===== config.mk =====
export PLATFORM = ihp-sg13g2
export DESIGN_NAME = morse_symbol_scheduler
export DESIGN_NICKNAME = d
export VERILOG_FILES = /design/src/rtl/morse_pkg.sv /design/src/rtl/morse_key_debounce.sv /design/src/rtl/morse_symbol_scheduler.sv
export SDC_FILE = /design/constraint.sdc
export NUM_CORES = 1
export LEC_CHECK = 0
export ABC_AREA = 1
export BUFFER_PORTS_ARGS = -buffer_cell sg13g2_buf_2
export CORE_MARGIN = 25
export CORE_UTILIZATION = 45
export DETAILED_ROUTE_END_ITERATION = 8
export HOLD_SLACK_MARGIN = 0.1
export PLACE_DENSITY = 0.61
export SYNTH_ARGS = -nofsm -noshare
export SYNTH_HDL_FRONTEND = slang
export SYNTH_SLANG_ARGS = --single-unit

===== constraint.sdc =====
create_clock -name clk -period 1.8 [get_ports clk]
set_input_delay 0.36 -clock clk [delete_from_list [all_inputs] [get_ports clk]]
set_output_delay 0.36 -clock clk [all_outputs]
set_load 0.05 [all_outputs]

===== src/rtl/morse_pkg.sv =====
// ============================================================================
//  Module      : morse_pkg
//  Description : Shared symbol type and codes for the Morse front-end and the
//                morse_top decoder.
//  Revision    : 1.0  initial release
// ============================================================================
`default_nettype none

package morse_pkg;

    // Two-bit symbol code carried from the scheduler to the decoder
    typedef logic [1:0] sym_t;

    localparam sym_t SYM_DOT  = 2'd0;
    localparam sym_t SYM_DASH = 2'd1;
    localparam sym_t SYM_CHAR = 2'd2;
    localparam sym_t SYM_WORD = 2'd3;

    // One key per symbol code; key index equals its symbol code
    localparam int NUM_KEYS = 4;

    // Lowest-index set bit wins: DOT > DASH > CHAR_SPACE > WORD_SPACE
    function automatic sym_t highest_priority(input logic [NUM_KEYS-1:0] req);
        sym_t sel;
        sel = SYM_DOT;
        for (int i = NUM_KEYS - 1; i >= 0; i--) begin
            if (req[i]) begin
                sel = sym_t'(i);
            end
        end
        return sel;
    endfunction

endpackage

`default_nettype wire


===== src/rtl/morse_key_debounce.sv =====
// ============================================================================
//  Module      : morse_key_debounce
//  Description : Two-flop synchroniser, stability counter and rising-edge
//                press pulse for one raw mechanical key.
//  Revision    : 1.0  initial release
// ============================================================================
`default_nettype none

module morse_key_debounce #(
    parameter int DEBOUNCE_CYCLES = 16
) (
    input  logic clk,
    input  logic rst_n,
    input  logic i_key,
    output logic o_press
);

    localparam int CNT_W = $clog2(DEBOUNCE_CYCLES + 1);

    logic             r_sync1;
    logic             r_sync2;
    logic             r_level;
    logic             r_press;
    logic [CNT_W-1:0] r_cnt;

    // Bring the asynchronous key into the clock domain
    always_ff @(posedge clk or negedge rst_n) begin
        if (!rst_n) begin
            r_sync1 <= 1'b0;
            r_sync2 <= 1'b0;
        end else begin
            r_sync1 <= i_key;
            r_sync2 <= r_sync1;
        end
    end

    // Flip the level after enough consecutive disagreeing samples; pulse on a rise
    always_ff @(posedge clk or negedge rst_n) begin
        if (!rst_n) begin
            r_level <= 1'b0;
            r_press <= 1'b0;
            r_cnt   <= '0;
        end else begin
            r_press <= 1'b0;
            if (r_sync2 != r_level) begin
                if (r_cnt == CNT_W'(DEBOUNCE_CYCLES - 1)) begin
                    r_level <= r_sync2;
                    r_press <= r_sync2;
                    r_cnt   <= '0;
                end else begin
                    r_cnt <= r_cnt + 1'b1;
                end
            end else begin
                r_cnt <= '0;
            end
        end
    end

    assign o_press = r_press;

endmodule

`default_nettype wire


===== src/rtl/morse_symbol_scheduler.sv =====
// ============================================================================
//  Module      : morse_symbol_scheduler
//  Description : Debounces the four Morse keys, arbitrates pending symbols,
//                inserts automatic char/word gaps after idle time and queues
//                symbols for the decoder over a valid/ready handshake.
//  Revision    : 1.0  initial release
// ============================================================================
`default_nettype none

module morse_symbol_scheduler #(
    parameter int DEBOUNCE_CYCLES = 16,
    parameter int GAP_CHAR_CYCLES = 1000,
    parameter int GAP_WORD_CYCLES = 3000,
    parameter int FIFO_DEPTH      = 4
) (
    input  logic                          clk,
    input  logic                          rst_n,
    input  logic                          dot_btn,
    input  logic                          dash_btn,
    input  logic                          char_btn,
    input  logic                          word_btn,
    input  logic                          auto_gap_en,
    input  logic                          sym_ready,
    output logic                          sym_valid,
    output logic [1:0]                    sym_code,
    output logic [$clog2(FIFO_DEPTH):0]   fifo_count,
    output logic                          overflow
);

    import morse_pkg::*;

    localparam int PTR_W  = $clog2(FIFO_DEPTH);
    localparam int CNT_W  = PTR_W + 1;
    localparam int IDLE_W = $clog2(GAP_WORD_CYCLES + 1);

    // Key conditioning
    logic [NUM_KEYS-1:0] w_keys;
    logic [NUM_KEYS-1:0] w_press;

    assign w_keys = {word_btn, char_btn, dash_btn, dot_btn};

    for (genvar gi = 0; gi < NUM_KEYS; gi++) begin : g_key
        morse_key_debounce #(
            .DEBOUNCE_CYCLES(DEBOUNCE_CYCLES)
        ) u_debounce (
            .clk    (clk),
            .rst_n  (rst_n),
            .i_key  (w_keys[gi]),
            .o_press(w_press[gi])
        );
    end

    // State
    logic [NUM_KEYS-1:0] r_pend;
    logic                r_overflow;
    logic [IDLE_W-1:0]   r_idle;
    logic                r_char_due;
    logic                r_word_due;
    sym_t                r_mem [FIFO_DEPTH];
    logic [PTR_W-1:0]    r_wr_ptr;
    logic [PTR_W-1:0]    r_rd_ptr;
    logic [CNT_W-1:0]    r_count;

    // Handshake and arbitration
    logic                w_pop;
    logic                w_room;
    logic                w_push;
    sym_t                w_push_sym;
    logic [NUM_KEYS-1:0] w_push_1h;
    logic                w_push_elem;
    logic                w_auto_char;
    logic                w_auto_word;
    logic [NUM_KEYS-1:0] w_auto;
    logic [NUM_KEYS-1:0] w_pend_next;

    assign w_pop  = (r_count != '0) && sym_ready;
    // A full queue still accepts a push when the head leaves in the same cycle
    assign w_room = (r_count < CNT_W'(FIFO_DEPTH)) || w_pop;

    // Choose the highest-priority pending symbol when there is room for it
    always_comb begin
        w_push     = 1'b0;
        w_push_sym = SYM_DOT;
        w_push_1h  = '0;
        if (w_room && (r_pend != '0)) begin
            w_push                = 1'b1;
            w_push_sym            = highest_priority(r_pend);
            w_push_1h[w_push_sym] = 1'b1;
        end
    end

    assign w_push_elem = w_push && ((w_push_sym == SYM_DOT) || (w_push_sym == SYM_DASH));

    // Gap requests fire once when the idle timer passes each threshold
    assign w_auto_char = auto_gap_en && r_char_due && (r_idle == IDLE_W'(GAP_CHAR_CYCLES - 1));
    assign w_auto_word = auto_gap_en && r_word_due && (r_idle == IDLE_W'(GAP_WORD_CYCLES - 1));
    assign w_auto      = {w_auto_word, w_auto_char, 2'b00};

    // A key event only lands if its flag is free; auto requests merge without complaint
    assign w_pend_next = (r_pend & ~w_push_1h) | (w_press & ~r_pend) | w_auto;

    // Pending flags and the sticky dropped-event indicator
    always_ff @(posedge clk or negedge rst_n) begin
        if (!rst_n) begin
            r_pend     <= '0;
            r_overflow <= 1'b0;
        end else begin
            r_pend <= w_pend_next;
            if ((w_press & r_pend) != '0) begin
                r_overflow <= 1'b1;
            end
        end
    end

    // Idle timer since the last dot/dash and the outstanding-gap flags
    always_ff @(posedge clk or negedge rst_n) begin
        if (!rst_n) begin
            r_idle     <= '0;
            r_char_due <= 1'b0;
            r_word_due <= 1'b0;
        end else if (w_push_elem) begin
            r_idle     <= '0;
            r_char_due <= 1'b1;
            r_word_due <= 1'b1;
        end else begin
            if (r_idle != IDLE_W'(GAP_WORD_CYCLES)) begin
                r_idle <= r_idle + 1'b1;
            end
            if (w_push && (w_push_sym == SYM_CHAR)) begin
                r_char_due <= 1'b0;
            end
            if (w_push && (w_push_sym == SYM_WORD)) begin
                r_char_due <= 1'b0;
                r_word_due <= 1'b0;
            end
        end
    end

    // Symbol queue storage, pointers and occupancy
    always_ff @(posedge clk or negedge rst_n) begin
        if (!rst_n) begin
            for (int i = 0; i < FIFO_DEPTH; i++) begin
                r_mem[i] <= SYM_DOT;
            end
            r_wr_ptr <= '0;
            r_rd_ptr <= '0;
            r_count  <= '0;
        end else begin
            if (w_push) begin
                r_mem[r_wr_ptr] <= w_push_sym;
                r_wr_ptr        <= r_wr_ptr + 1'b1;
            end
            if (w_pop) begin
                r_rd_ptr <= r_rd_ptr + 1'b1;
            end
            case ({w_push, w_pop})
                2'b10:   r_count <= r_count + 1'b1;
                2'b01:   r_count <= r_count - 1'b1;
                default: r_count <= r_count;
            endcase
        end
    end

    assign sym_valid  = (r_count != '0);
    assign sym_code   = r_mem[r_rd_ptr];
    assign fifo_count = r_count;
    assign overflow   = r_overflow;

endmodule

`default_nettype wire

==> metrics.cfg, run 1 <==
[synthesis]
synth.top_cell.area_share=0.633
yosys_warnings=1
syn_area_sq_um=5420
synth_cells=310
synthesis.nets=318
synth_area_leaders=dfrbpq_1 63%, nand2_1 6.8%, nor2_1 5.1%
ys_types=26
synth_top_area_cell=dfrbpq_1
ys_ff_latch=70
postSynthAreaPerCell_sq_um=17.5
yosysSeqAreaShare=0.633

[drt]
ant_nets=0
num_vias=2076
route.metal3.wl_mm=3.33
drt_iter0_markers=128
drt_first_pass_iters=4
drc=0
dr_wl_metal4_um=51
routedWlPerCell_um=19.2
via_per_inst=5.63
wl_metal2_mm=3.69
routed_wl_mm=7.07

[timing]
maxSlewHeadroom=0.891
drv_fanout=1
hold_viol=0
whs_ns=0.194
setup_viol=0
setup_tns_ns=0
min_period_over_period=0.750
tightest_slew_ns=0.274
fin_skew_ns=0.00362
fmax_mhz=741
fin_crit_ns=1.35
drv_slew=0
rsz0062_at_grt=false

[pwr]
powerDensity_nw_per_um2=703
power_uw=4330
vdd_drop_max_uv=5740
power_leakage_uw=0.374

[placed_design]
place_area_sq_um=5640
io_buffers=14
dp_cells=338
place_congestion=0.469
dpl.hpwl_mm=5.14

[global_routing]
grt_use_total=0.0415
overflow=0
grt_pass1_vias=2183
antenna_found_initial=0
grt_pass1_wl_mm=12.0
grt_max_degree=17

[worst_setup_path]
cp_max_fo=6
end_kind=output pin
worstPathRequired_ns=1.44
crit_type=reg -> out
crit_path_start_kind=flip-flop
cp.arrival_ns=0.99

[finish]
fin_area_sq_um=6160
area_growth_pct=13.7
final_cells=369
nets=369
final_layout_size_suffix_gt1_frac=0.117
fillers=615
n_antenna_cell=0

[die]
start_util=0.470
dieArea_sq_um=25500
core_region_area_sq_um=11500
die_x_um=160
rows=28
die_h_um=160
ios=15
tap_cells=0

[cts]
clk_path_buf_depth=2
cts_resized=0
clock_sink_count=70
numCtsBuffers=17
clkLatencyLatePin_ns=0.33
cts_setup_buffers=0
cts_root_buffer=buf_4
clk_pin_slew_ns=0.03
htree_levels=4
cts_tree=built

[hold_path]
worstHoldPathType=reg -> reg

[run_status]
violations=fanout limit
status=complete, but fails checks

[job]
drv_cap=0

## timing repair
item	4_1_cts	5_1_grt
endpoints found under the setup margin	0	0
endpoints found under the hold margin	4	0
hold buffers	4	0
## cells in the mapped netlist, drive strengths merged
master / number
nand4: 1
nand3b: 2
nor3: 25
a21oi: 20
nand2b: 3
nand2: 52
nor4: 1
and2: 1
nand3: 7
xor2: 6
nor2b: 9
a21o: 2
dfrbpq: 70
a22oi: 3
inv: 47
nor2: 39
xnor2: 4
a221oi: 1
o21ai: 17
## per-stage QoR
step           setup slack, ns  utilization
2_1_floorplan            0.548            -
3_3_place_gp             0.664        0.489
3_5_place_dp             0.623        0.489
4_1_cts                  0.432        0.534
5_1_grt                  0.363        0.534
6_report                 0.451        0.534
## cell usage in the layout, fill, tap and decap left out
cell type      netlist  layout
nor3_2               3       3
nor4_2               1       1
dlygate4sd3_1        0       4
buf_2                0      14
nand2_1             51      51
a21oi_2              1       1
a221oi_1             1       1
xnor2_1              4       4
inv_2                2       2
dfrbpq_1            70      70
nand2b_2             1       1
and2_1               1       1
nand4_1              1       1
nor2_1              38      38
xor2_1               6       6
nor2_2               1       1
nand2b_1             2       2
nand3_1              7       7
o21ai_1             17      17
inv_1               45      55
a22oi_1              3       3
nor3_1              22      22
a21o_1               2       2
nor2b_1              7       7
buf_8                0      16
nand3b_1             2       2
a21oi_1             19      19
nor2b_2              2       2
buf_4                0       1
nand2_2              1       1
buf_1                0      14
## layer usage
layer / part of all wire / global-route usage / up-vias
Metal4: 0.0072 / 0 / 0
Metal5: 0 / 0 / -
Metal2: 0.52 / 0.0983 / 906
Metal3: 0.47 / 0.0705 / 16
Metal1: - / - / 1154
## power breakdown
group / switching [uW] / internal [uW]
clock: 424 / 686
sequential: 120 / 2420
combinational: 432 / 247
total: 976 / 3350
## critical path, stage by stage (launching register included)
cell	delay (ns)
dfrbpq_1	0.23
inv_1	0.10
nand2_1	0.07
a22oi_1	0.09
buf_2	0.16
## flip-flops by register name (all words and copies together), names as in the netlist
name	count
r_char_due	1
r_mem	8
g_key.u_debounce.r_cnt	20
g_key.u_debounce.r_level	4
g_key.u_debounce.r_sync1	4
overflow	1
r_wr_ptr	2
g_key.u_debounce.o_press	4
fifo_count	3
r_word_due	1
r_idle	12
r_rd_ptr	2
r_pend	4
g_key.u_debounce.r_sync2	4
## worst paths after layout
check | from | to | slack, ns | cells after the start
worst max-delay path | r_rd_ptr[0]$_DFFE_PN0P_ | sym_code[0] | 0.45 | 4
worst min-delay path | g_key[0].u_debounce.r_sync1$_DFF_PN0_ | g_key[0].u_debounce.r_sync2$_DFF_PN0_ | 0.19 | 0
worst max register to register | r_idle[0]$_DFFE_PN0P_ | r_idle[11]$_DFFE_PN0P_ | 0.75 | 5
worst min register to register | g_key[0].u_debounce.r_sync1$_DFF_PN0_ | g_key[0].u_debounce.r_sync2$_DFF_PN0_ | 0.19 | 0
max in group asynchronous | rst_n | r_idle[10]$_DFFE_PN0P_ | 1.07 | 3
min in group asynchronous | rst_n | g_key[3].u_debounce.r_sync1$_DFF_PN0_ | 0.22 | 1
## cells by family (layout without fill, tap and decap cells)
logic type                count (synthesis)  count (layout)  synth area share
buffers and inverters                    47             106            0.0479
and+or+nand+nor                         140             140             0.216
xor gates and xnor gates                 10              10            0.0268
DFF                                      70              70             0.633
AOI/OAI and AO/OA                        43              43            0.0764
## layout make-up
type / count / area (sq um) / area share
sequential: 70 / 3430 / 0.557
multi-input combinational: 193 / 1730 / 0.281
clock buffer: 17 / 392 / 0.0637
timing repair buffer: 32 / 294 / 0.0477
inverter: 47 / 259 / 0.0421
clock inverter: 10 / 54.4 / 0.00884
(Power assumes the default switching activity.)
==> run 2, diff against run 1 <==
- clock period: 1.8 -> 1.27 ns (I/O delays scaled with it)
==> run 2 against run 1 <==
  * The flow still finishes with violations (fanout limit)
  * Routed wire length decreased by 3.8%
  * Final cell count is 0.27% lower
  * Clock power grew 40%
  * Critical path depth is the same
  * Hold slack got worse by 0.063 ns
  * Register-to-register slack lost 0.52 ns
  * Critical path type unchanged
  * Highest routed layer unchanged
==> metrics.cfg, run 2 (synthesis gave the netlist of run 1 again) <==
[run_status]
status=complete, but fails checks
violations=fanout limit

[finish]
final_common_cell=dfrbpq_1
final_cell_mix=69 x dfrbpq_1, 54 x inv_1, 51 x nand2_1, 38 x nor2_1, 22 x nor3_1
nets=368
reg_top3=g_key.u_debounce.r_cnt: 20 flops, r_idle: 12 flops, r_mem: 8 flops
final_layout_size_suffix_gt1_frac=0.130
n_antenna_cell=0
largest_reg_flops=20
largest_register=g_key.u_debounce.r_cnt
area_growth_pct=14.1

[timing]
tightest_slew_ns=0.235
fin_skew_ns=0.00294
drv_fanout=1
min_period_over_period=0.909
hold_viol=0
maxSlewHeadroom=0.906
setup_tns_ns=0
setup_viol=0
drv_slew=0
whs_ns=0.131
rsz0062_at_grt=false
layout_setup_ws_ns=0.116
fmax_mhz=867
fin_crit_ns=1.15

[pwr]
swShare=0.221
p_comb_frac=0.158
power_frac_clock=0.253
switching_power_uw=1350
power.internal_uw=4770
vdd_drop_max_uv=12300
powerDensity_nw_per_um2=991
seqPwrFrac=0.589
power_leakage_uw=0.368

[hold_path]
hold_start=auto_gap_en
worstHoldPathType=in -> reg
whs_path_depth=3
hold_path_end=r_pend[3]$_DFF_PN0_

[placed_design]
io_buffers=14
dpl.hpwl_mm=5.09
place_congestion=0.467
pre_cts_ws_ns=0.205

[global_routing]
grt_max_degree=17
busiest_layer=Metal2
grt_pass1_vias=2156
grt_use_metal3=0.0709
grt_use_metal2=0.0946
grt_use_total=0.0408
grt_use_metal4=0
overflow=0
antenna_found_initial=0
grt_pass1_wl_mm=12.0

[die]
core_region_area_sq_um=11500
ios=15
tap_cells=0
die_h_um=160
dieArea_sq_um=25500
start_util=0.470
die_x_um=160
rows=28

[worst_setup_path]
end_kind=output pin
r2r_start=r_pend[0]$_DFF_PN0_
cp.arrival_ns=0.90
timing.rr.end=r_idle[0]$_DFFE_PN0P_
crit_type=reg -> out
crit_path_start_kind=flip-flop
r2r_slack_ns=0.23
worstPathRequired_ns=1.02
ff2ff_path_depth=6
worstPathCellList=inv_1 > a21oi_1 > a22oi_1 > buf_2
critPathMaxStageDelay_ns=0.20
cp_max_fo=3
cp_slowest_cell=dfrbpq_1

[drt]
routedWlPerCell_um=18.5
drc=0
num_vias=2039
drt_iter0_markers=77
routed_wl_mm=6.80
drt_first_pass_iters=4
via_per_inst=5.54
ant_nets=0

[cts]
clk_pin_slew_ns=0.03
cts_tree=built
clkLatencyLatePin_ns=0.33
clk_path_buf_depth=2
numCtsBuffers=17
cts_root_buffer=buf_4
clock_sink_count=70
htree_levels=4

[job]
drv_cap=0

[run 2: worst max path at each step]
| stage | startpoint | end | slack [ns] | cells after the start |
|---|---|---|---|---|
| floorplan | fifo_count[0]$_DFFE_PN0P_ | fifo_count[2]$_DFFE_PN0P_ | 0.02 | 7 |
| global placement | sym_ready | r_mem[4]$_DFFE_PN0P_ | 0.24 | 9 |
| detailed placement | sym_ready | r_mem[5]$_DFFE_PN0P_ | 0.20 | 9 |
| CTS | r_rd_ptr[0]$_DFFE_PN0P_ | sym_code[0] | 0.01 | 4 |
| global route | fifo_count[0]$_DFFE_PN0P_ | sym_valid | 0.01 | 3 |
| finish | r_rd_ptr[1]$_DFFE_PN0P_ | sym_code[0] | 0.12 | 4 |
[run 2: metal layers]
layer / wire length [um] / up-vias
Metal1: - / 1159
Metal2: 3510 / 870
Metal3: 3240 / 10
Metal4: 47 / 0
Metal5: 0 / -
[run 2: cell type report]
type / instances / area [sq um]
clock buffer: 17 / 392
sequential: 70 / 3430
clock inverter: 10 / 54.4
timing repair buffer: 31 / 312
multi-input combinational: 193 / 1730
inverter: 47 / 261
fill: 634 / 5350
[run 2: critical path: cells and delay by family (launching register included)]
family / cells / cell delay, ns
compound gates: 2 / 0.16
flops: 1 / 0.20
buf+inv: 2 / 0.22
[run 2: power groups by stage]
stage               Sequential [uW]  Clock [uW]  Combinational, uW
floorplan                      3660           0                647
global placement               3630           0                952
detailed placement             3640           0                957
CTS                            3610        1590                973
global route                   3640        1690               1090
finish                         3600        1550                970
[run 2: stage by stage]
stage,instances,total power (uW),area (sq um),util
floorplan,310,4310,5420,-
global placement,337,4580,5660,0.491
detailed placement,337,4590,5660,0.491
CTS,368,6170,6170,0.535
global route,368,6420,6180,0.536
finish,368,6120,6180,0.536
[run 2: what timing repair did]
item | CTS | global route
hold buffers | 4 | 0
gates resized for setup | 0 | 3
setup buffers | 0 | 0
endpoints found under the setup margin | 0 | 2
endpoints found under the hold margin | 4 | 0
==> run 3, diff against run 2 <==
- clock period: 1.27 -> 1.3 ns (I/O delays scaled with it)
==> run 3 against run 2 <==
  * The flow still finishes with violations (fanout limit)
  * Die area unchanged
  * Sequential share of layout area about the same
  * Sequential power decreased by 2%
  * Sequential cell count unchanged
  * Critical path type unchanged
==> metrics.cfg, run 3 (synthesis gave the netlist of run 1 again) <==
[cts]
cts_setup_buffers=0
cts_root_buffer=buf_4
numCtsBuffers=17
clk_path_buf_depth=2
clock_sink_count=70
clk_pin_slew_ns=0.03
clkLatencyLatePin_ns=0.33
cts_tree=built
htree_levels=4

[pwr]
power.internal_uw=4660
vdd_drop_max_uv=10700
power_uw=6010
powerDensity_nw_per_um2=972
switching_power_uw=1350
seqPwrFrac=0.587
swShare=0.224
p_comb_frac=0.159
power_frac_clock=0.254
power_leakage_uw=0.368

[timing]
setup_tns_ns=0
drv_slew=0
whs_ns=0.139
maxSlewHeadroom=0.899
min_period_over_period=0.909
fin_skew_ns=0.00352
hold_viol=0
tightest_slew_ns=0.254
drv_fanout=1
fmax_mhz=846
fin_crit_ns=1.18
setup_viol=0
rsz0062_at_grt=false
layout_setup_ws_ns=0.118

[run_status]
violations=fanout limit
status=complete, but fails checks

[drt]
wl_metal2_mm=3.61
drt_iter0_markers=124
route.metal3.wl_mm=3.26
drc=0
dr_wl_metal4_um=122
drt_first_pass_iters=6
num_vias=2039
routedWlPerCell_um=19.0
ant_nets=0
routed_wl_mm=6.99
via_per_inst=5.54

[finish]
largest_reg_flops=20
final_layout_size_suffix_gt1_frac=0.133
final_cell_mix=69 x dfrbpq_1, 54 x inv_1, 51 x nand2_1, 38 x nor2_1, 22 x nor3_1
utilization=0.536
area_growth_pct=14.1
n_antenna_cell=0
nets=368
final_common_cell=dfrbpq_1
fillers=632
largest_register=g_key.u_debounce.r_cnt
reg_top3=g_key.u_debounce.r_cnt: 20 flops, r_idle: 12 flops, r_mem: 8 flops

[worst_setup_path]
worstPathRequired_ns=1.04
end_kind=output pin
cp.arrival_ns=0.92
worstPathCellList=inv_2 > nand2_1 > a22oi_1 > buf_2
crit_buf_inv=2
crit_path_start_kind=flip-flop
crit_type=reg -> out
cp_slowest_cell=dfrbpq_2
r2r_start=r_pend[0]$_DFF_PN0_
critPathMaxStageDelay_ns=0.22
cp_max_fo=6
cp_top_family=flip-flops
cp-startpoint=r_rd_ptr[0]$_DFFE_PN0P_

[global_routing]
grt_max_degree=17
grt_use_total=0.0412
antenna_found_initial=0
grt_pass1_vias=2118
overflow=0
grt_pass1_wl_mm=12.0

[die]
rows=28
ios=15
die_x_um=160
dieArea_sq_um=25500
die_h_um=160
start_util=0.470
tap_cells=0
core_region_area_sq_um=11500

[hold_path]
hold_start=auto_gap_en
worstHoldPathType=in -> reg

[placed_design]
pre_cts_ws_ns=0.219
place_congestion=0.469
io_buffers=14
dpl.hpwl_mm=5.19

[job]
drv_cap=0

run 3: final cells by class:
cell class                      instances  area (sq um)  share of cell area
Multi-Input combinational cell        193          1730               0.280
Timing Repair Buffer                   31           314              0.0508
Inverter                               47           261              0.0423
Clock buffer                           17           392              0.0634
Sequential cell                        70          3430               0.555
Clock inverter                         10          54.4             0.00881
run 3: worst paths after layout:
check / depth (start not counted) / slack (ns) / endpoint
worst min register to register: 0 / 0.19 / g_key[3].u_debounce.r_sync2$_DFF_PN0_
worst max-delay path: 4 / 0.12 / sym_code[0]
worst max register to register: 6 / 0.24 / r_idle[0]$_DFFE_PN0P_
max in group asynchronous: 3 / 0.76 / fifo_count[2]$_DFFE_PN0P_
min in group asynchronous: 1 / 0.18 / g_key[3].u_debounce.r_cnt[4]$_DFF_PN0_
worst min-delay path: 3 / 0.14 / r_pend[2]$_DFF_PN0_
run 3: timing repair:
action	in CTS	in global routing
gates resized for setup	0	3
hold buffers	4	0
endpoints found under the hold margin	4	0
endpoints found under the setup margin	0	2
run 3: power by group through the flow:
stage / logic, uW / registers (uW) / clock network (uW)
finish: 955 / 3530 / 1520
detailed placement: 942 / 3550 / 0
CTS: 955 / 3530 / 1570
global route: 1060 / 3560 / 1660
floorplan: 632 / 3580 / 0
global placement: 926 / 3550 / 0
run 3: tightest hold or removal path, delay by kind of cell:
| kind | cells | cell delay [ns] |
|---|---|---|
| buffers and inverters | 1 | 0.06 |
| AOI/OAI and AO/OA | 1 | 0.06 |
| and+or+nand+nor | 1 | 0.04 |
run 3: per-layer routing:
metal / global-route usage / share of wire / vias to the layer above
Metal2: 0.0969 / 0.52 / 863
Metal5: 0 / 0 / -
Metal4: 0 / 0.017 / 0
Metal1: - / - / 1160
Metal3: 0.0706 / 0.47 / 16
run 3: metrics by stage:
step	instances	cell area (sq um)
3_3_place_gp	337	5660
4_1_cts	368	6170
5_1_grt	368	6180
6_report	368	6180
3_5_place_dp	337	5660
2_1_floorplan	310	5420
